$ cat config.mk
export PLATFORM = ihp-sg13g2
export DESIGN_NAME = fetch_exec_sequencer
export DESIGN_NICKNAME = d
export VERILOG_FILES = /design/src/rtl/fetch_exec_sequencer.sv
export SDC_FILE = /design/constraint.sdc
export NUM_CORES = 1
export LEC_CHECK = 0
export BUFFER_PORTS_ARGS = -buffer_cell sg13g2_buf_2
export CAP_MARGIN = 15
export CORE_UTILIZATION = 40
export DETAILED_ROUTE_END_ITERATION = 10
export GPL_ROUTABILITY_DRIVEN = 1
export SLEW_MARGIN = 20
export SYNTH_ARGS = -nofsm -noshare
export SYNTH_HDL_FRONTEND = slang
export SYNTH_SLANG_ARGS = --single-unit
$ cat constraint.sdc
create_clock -name clk -period 1.35 [get_ports clk]
set_input_delay 0 -clock clk [delete_from_list [all_inputs] [get_ports clk]]
set_output_delay 0 -clock clk [all_outputs]
set_load 0.05 [all_outputs]
$ cat src/rtl/fetch_exec_sequencer.sv
// rtl/fetch_exec_sequencer.sv - two-phase fetch/execute sequencer with fetch timeout fault
//
// Ports:
//   clk, reset         rising-edge clock, synchronous active-high reset
//   run, step          free-run level / single-instruction pulse (step honoured only in HALT)
//   instr_in[7:0]      program memory data {opcode, operand}, qualified by instr_valid in FETCH
//   alu_carry/zero     ALU results for the instruction in EXEC, written when flag_we=1
//   fault_clr          clears the sticky fault
//   fetch_req          high in FETCH
//   dec_addr[6:0]      {opcode, carry_flag, zero_flag, phase} to the control-word decoder
//   phase              1 in EXEC
//   operand[3:0]       IR[3:0]
//   halted             high in HALT
//   fault              sticky fetch-timeout flag
//   instr_count        retired-instruction counter, wraps

module fetch_exec_sequencer #(
    parameter int TIMEOUT = 15,
    parameter int COUNT_W = 8
) (
    input  logic               clk,
    input  logic               reset,
    input  logic               run,
    input  logic               step,
    input  logic [7:0]         instr_in,
    input  logic               instr_valid,
    input  logic               alu_carry,
    input  logic               alu_zero,
    input  logic               flag_we,
    input  logic               fault_clr,
    output logic               fetch_req,
    output logic [6:0]         dec_addr,
    output logic               phase,
    output logic [3:0]         operand,
    output logic               halted,
    output logic               fault,
    output logic [COUNT_W-1:0] instr_count
);

    typedef enum logic [1:0] {
        S_HALT  = 2'd0,
        S_FETCH = 2'd1,
        S_EXEC  = 2'd2
    } state_t;

    // The wait counter holds the number of empty FETCH cycles already spent,
    // so the TIMEOUT-th empty cycle is the one where it equals TIMEOUT-1.
    localparam logic [7:0] WAIT_LAST = 8'(TIMEOUT - 1);

    state_t             state_q, state_d;
    logic [7:0]         ir_q, ir_d;
    logic [1:0]         flags_q, flags_d;   // {carry, zero}
    logic               fault_q, fault_d;
    logic [COUNT_W-1:0] count_q, count_d;
    logic [7:0]         wait_q, wait_d;
    logic               timeout;

    always_comb begin
        state_d = state_q;
        ir_d    = ir_q;
        flags_d = flags_q;
        count_d = count_q;
        wait_d  = wait_q;
        timeout = 1'b0;

        case (state_q)
            S_HALT: begin
                if (!fault_q && (run || step)) begin
                    state_d = S_FETCH;
                end
            end
            S_FETCH: begin
                if (instr_valid) begin
                    ir_d    = instr_in;
                    wait_d  = 8'd0;
                    state_d = S_EXEC;
                end else if (wait_q == WAIT_LAST) begin
                    timeout = 1'b1;
                    wait_d  = 8'd0;
                    state_d = S_HALT;
                end else begin
                    wait_d = wait_q + 8'd1;
                end
            end
            S_EXEC: begin
                if (flag_we) begin
                    flags_d = {alu_carry, alu_zero};
                end
                count_d = count_q + COUNT_W'(1);
                state_d = run ? S_FETCH : S_HALT;
            end
            default: begin
                state_d = S_HALT;
            end
        endcase

        // A timeout in the same cycle as fault_clr keeps the fault set.
        fault_d = timeout | (fault_q & ~fault_clr);
    end

    always_ff @(posedge clk) begin
        if (reset) begin
            state_q <= S_HALT;
            ir_q    <= 8'h00;
            flags_q <= 2'b00;
            fault_q <= 1'b0;
            count_q <= '0;
            wait_q  <= 8'd0;
        end else begin
            state_q <= state_d;
            ir_q    <= ir_d;
            flags_q <= flags_d;
            fault_q <= fault_d;
            count_q <= count_d;
            wait_q  <= wait_d;
        end
    end

    // Status outputs decode directly from the state flop, so they change only on clock edges.
    assign fetch_req   = (state_q == S_FETCH);
    assign phase       = (state_q == S_EXEC);
    assign halted      = (state_q == S_HALT);
    assign dec_addr    = {ir_q[7:4], flags_q, phase};
    assign operand     = ir_q[3:0];
    assign fault       = fault_q;
    assign instr_count = count_q;

endmodule
# Yosys cells after proc, flatten, opt, wreduce, memory -nomap -nowiden

Index checks and enable logic that the tools add are counted.

$add $sub $neg: 2
$mul: 0
Divide/modulo/power cells: 0
Order comparisons: 0
Eq/ne operators: 5
Shifts and indexed selects: 0
Muxes and demuxes: 10
Bitwise operators: 3
Reduce and logical (&&, ||, !) cells: 7

Operators with widths:

| operator                                              | number |
|---|---|
| adder 8 x 1 -> 8 bit, second input constant           | 2 |
| two-way mux 8 bit                                     | 2 |
| equality test 8 x 4 -> 1 bit, second input constant   | 1 |
| two-way mux 2 bit                                     | 3 |
| one-hot mux 2 bit (3 select lines)                    | 1 |
| AND reduction 2 bit                                   | 3 |
| two-way mux 1 bit                                     | 4 |
| inequality test 3 x 2 -> 1 bit, second input constant | 1 |
| equality test 2 x 1 -> 1 bit, second input constant   | 1 |
| equality test 2 bit, second input constant            | 1 |
| logical NOT 2 bit                                     | 1 |
| inequality test 2 x 1 -> 1 bit, second input constant | 1 |
| bitwise AND 1 bit                                     | 1 |
| logical AND 1 bit                                     | 1 |
| logical NOT 1 bit                                     | 1 |
| logical OR 1 bit                                      | 1 |
| NOT 1 bit                                             | 1 |
| OR 1 bit                                              | 1 |

Register bits: 29
Latch bits: 0
RAM bits: 0
ROM bits: 0
Output and inout port bits: 23
Memories kept: 0

# Depth between registers and ports, before layout

Word-level depth: 5
Depth in mapped cells: 6
Mapped depth without buffers: 5

# Least setup slack after synthesis

Ideal clock, no wire load.

Kind: reg2reg
Start: reg count_q[2], in the netlist instr_count[2]
End: reg count_q[7], in the netlist instr_count[7]
Library setup time: 0.124 ns
Arrival time: 0.831 ns
Required time: 1.226 ns
Slack: 0.396 ns
Cell stages (with the launch flop): 5
Path buffers: 0
Path through: dfrbpq_1 > nand4_1 > nor4_1 > xnor2_1 > nor2_1

Longest elaborated chain between the ends: 1

Ends and longest elaborated chain:

| element                  | RTL line | source |
|---|---|---|
| start: declaration       | 54       | `logic [COUNT_W-1:0] count_q, count_d;` |
| start signal: assignment | 114      | `count_q <= count_d;` |
| adder 8 x 1 -> 8 bit     | 89       | `count_d = count_q + COUNT_W'(1);` |

No other way between the ends.
A chain may end at the register's enable or synchronous reset.

# Worst setup path in the final report

Start: reg state_q[0]
End: reg flags_q[0]

Longest elaborated chain between the ends: 2

Ends and longest elaborated chain:

| element                       | RTL line | source |
|---|---|---|
| start: declaration            | 50       | `state_t state_q, state_d;` |
| start signal: assignment      | 110      | `state_q <= state_d;` |
| equality test 2 bit           | 66       | `case (state_q)` |
| AND reduction 2 bit (no line) | --       |  |
| end signal: assignment        | 112      | `flags_q <= flags_d;` |
| end: declaration              | 52       | `logic [1:0] flags_q, flags_d;` |

No other way between the ends.

==> results.txt <==
final setup vio count - 0
Sw Pwr - 306 uW
critical path class - register to register
io pins - 40
CP Capture Type - register
DRT iter0 DRCs - 50
Leak Pwr - 169 nW
drt pass-1 iters - 4
ant diodes - 0
die area - 12,900 sq um
Slew HR - 89.9%
effective utilization at floorplan - 41.8%
max-cap viol count - 0
Worst-Margin Slew - 252 ps
average wire per standard cell - 20.6 microns
Worst VDD drop - 3.95 mV
most numerous cell in the Yosys netlist - dfrbpq_1
Worst Hold Class - input port to register
part of the power in registers - 66.4%
final wirelength - 4750 microns
Clock Path Buffers - 2
clock power share - 25.4%
CTS Buf Count - 9
Die Wd - 114 microns
GP Congestion - 0.552
max-fanout violation count - 0
Area contributors post-synth - dfrbpq_1 57%, xnor2_1 5.3%, a22oi_1 3.9%, nor2_1 3.8%, a21oi_1 2.9%
share of cells above drive strength 1 - 23.8%
dpl cells - 206
syn avg cell area - 17.9 sq um
RSZ-0062 raised after global routing - false
# DRC - 0
final core utilization - 57.3%
antenna violations before repair - 0
Yosys top cell area share - 57.5%
sw frac - 17.0%
die span in y - 114 microns
largest net degree at the start of global routing - 9
Finished Layout Cells - 231
Final ANT Viol Nets - 0
Worst R2R Path Depth - 7
vias in the first global route - 1,214
first-pass GRT wire length - 7520 microns
Via Count - 1,175
hold slack final - 37.4 ps
CTS tree - done
Final Hold Viols - 0
Worst EP required - 1450 ps
Yosys reg bits - 29
cell taking the most area after synthesis - dfrbpq_1
Tapcells - 0
Gate Count Post-Synth - 138
postcts setup bufs - 0
total gr overflow - 0
post-synthesis sequential area ratio - 57.5%
worst path arrival time - 1310 ps
FF-to-FF End - flags_q[0]$_SDFFE_PP0P_
Crit. Startpoint - state_q[0]$_SDFFE_PP0P_
setup TNS - 0 ps
Worst-path clk slew - 40 ps
Rows - 20
Netlist cell types - 28
Max Clock Skew - 4.65 ps
PD cells - 531 nW/um^2
Netlist Area Pre-Place - 2470 sq um
clock period minus worst slack - 1210 ps
Clk Latency, worst-skew pair - 220 ps
fmax - 0.828 GHz
Core Footprint - 5910 sq um
post-route cell area - 3390 sq um
via/cell ratio - 5.09
gr usage total - 5.53%
htree depth - 3
Root Driver - buf_4
DPL Wire Length - 3620 microns
final slew viol count - 0
P_int - 1.49 mW
CP Max Fanout - 7
port bufs - 39
clock sink count - 29
Synth top cells by count - 29 x dfrbpq_1, 13 x nor2_1, 12 x inv_1
Comb pwr share - 8.3%
placed inst area - 3030 sq um
CP Launch Type - register
r2r startpoint - state_q[0]$_SDFFE_PP0P_
Post-synth top flop - dfrbpq_1
outcome - finished clean
end of the critical path - flags_q[0]$_SDFFE_PP0P_
reg-to-reg slack, setup - 140 ps
post-layout net count - 247
synth warn - 1
crit share post-route - 89.5%
synth-to-layout area growth - 37.1%
## power groups by stage
stage                     sequential, mW  combinational [mW]  clock, mW
after floorplan                     1.23              0.0642          0
after global placement              1.21               0.124          0
after detailed placement            1.21               0.126          0
after CTS                           1.19               0.146      0.475
after global routing                1.20               0.161      0.512
final                               1.20               0.149      0.457
## critical path, stage by stage, from the launching register on
cell           delay, ps
dfrbpq_1             200
nand2b_2             160
inv_2                 50
buf_2                110
nand2_1               80
nand2_1               50
a21oi_1               50
dlygate4sd3_1        380
## stage by stage
step	power (mW)	setup slack, ps
after floorplan	1.29	396
after global placement	1.33	397
after detailed placement	1.33	349
after CTS	1.82	84.1
after global routing	1.87	14.1
final	1.80	142
## layout by cell type, fill, tap and decap left out, types with 8 or more instances in the layout
master	synthesis	routed
dfrbpq_1	29	29
a21oi_1	8	8
nand2_1	9	9
inv_1	12	15
xnor2_1	9	9
dlygate4sd3_1	0	13
nor2_1	13	13
buf_4	1	9
buf_2	0	40
tiehi	1	29
a22oi_1	9	9
## metal layers
layer | up-vias | routed length, microns | track usage [%]
Metal1 | 640 | - | -
Metal5 | - | 0 | 0
Metal4 | 0 | 58 | 0
Metal2 | 517 | 2480 | 14.3
Metal3 | 18 | 2220 | 8.51
## worst min path at each step
stage | slack [ps] | cells after the start | endpoint | startpoint
global placement | 180 | 3 | flags_q[1]$_SDFFE_PP0P_ | alu_carry
detailed placement | 180 | 3 | ir_q[4]$_SDFFE_PP0P_ | instr_in[4]
global route | 40 | 3 | state_q[1]$_SDFFE_PP0P_ | instr_valid
finish | 40 | 3 | state_q[1]$_SDFFE_PP0P_ | instr_valid
floorplan | 110 | 2 | flags_q[0]$_SDFFE_PP0P_ | alu_zero
CTS | 30 | 3 | state_q[1]$_SDFFE_PP0P_ | instr_valid
## kinds of logic (layout without fill, tap and decap cells)
group	after synthesis	in the layout	share of synthesized area, %
AO/OA/AOI/OAI	20	20	8.42
XOR/XNOR	13	13	7.63
buffers and inverters	18	83	4.84
flip-flops	29	29	57.5
other	1	29	0.294
AND/OR/NAND/NOR	57	57	21.4
## cell type report
| class | instances | area (sq um) |
|---|---|---|
| Fill cell | 352 | 2520 |
| Multi-Input combinational cell | 90 | 925 |
| Clock inverter | 3 | 16.3 |
| Clock buffer | 9 | 131 |
| Inverter | 14 | 83.5 |
| Tie cell | 29 | 210 |
| Sequential cell | 29 | 1420 |
| Timing Repair Buffer | 57 | 604 |
## sequential cells by signal (all words and copies together) (netlist names)
signal and cells:
instr_count 8, ir_q 8, wait_q 8, flags_q 2, state_q 2, fault 1
## what timing repair did
action / in CTS / in global routing
hold buffers: 13 / 0
resized for setup: 0 / 1
hold endpoints to repair: 12 / 0
setup endpoints to repair: 0 / 2
Power figures use the tool's default switching activity.
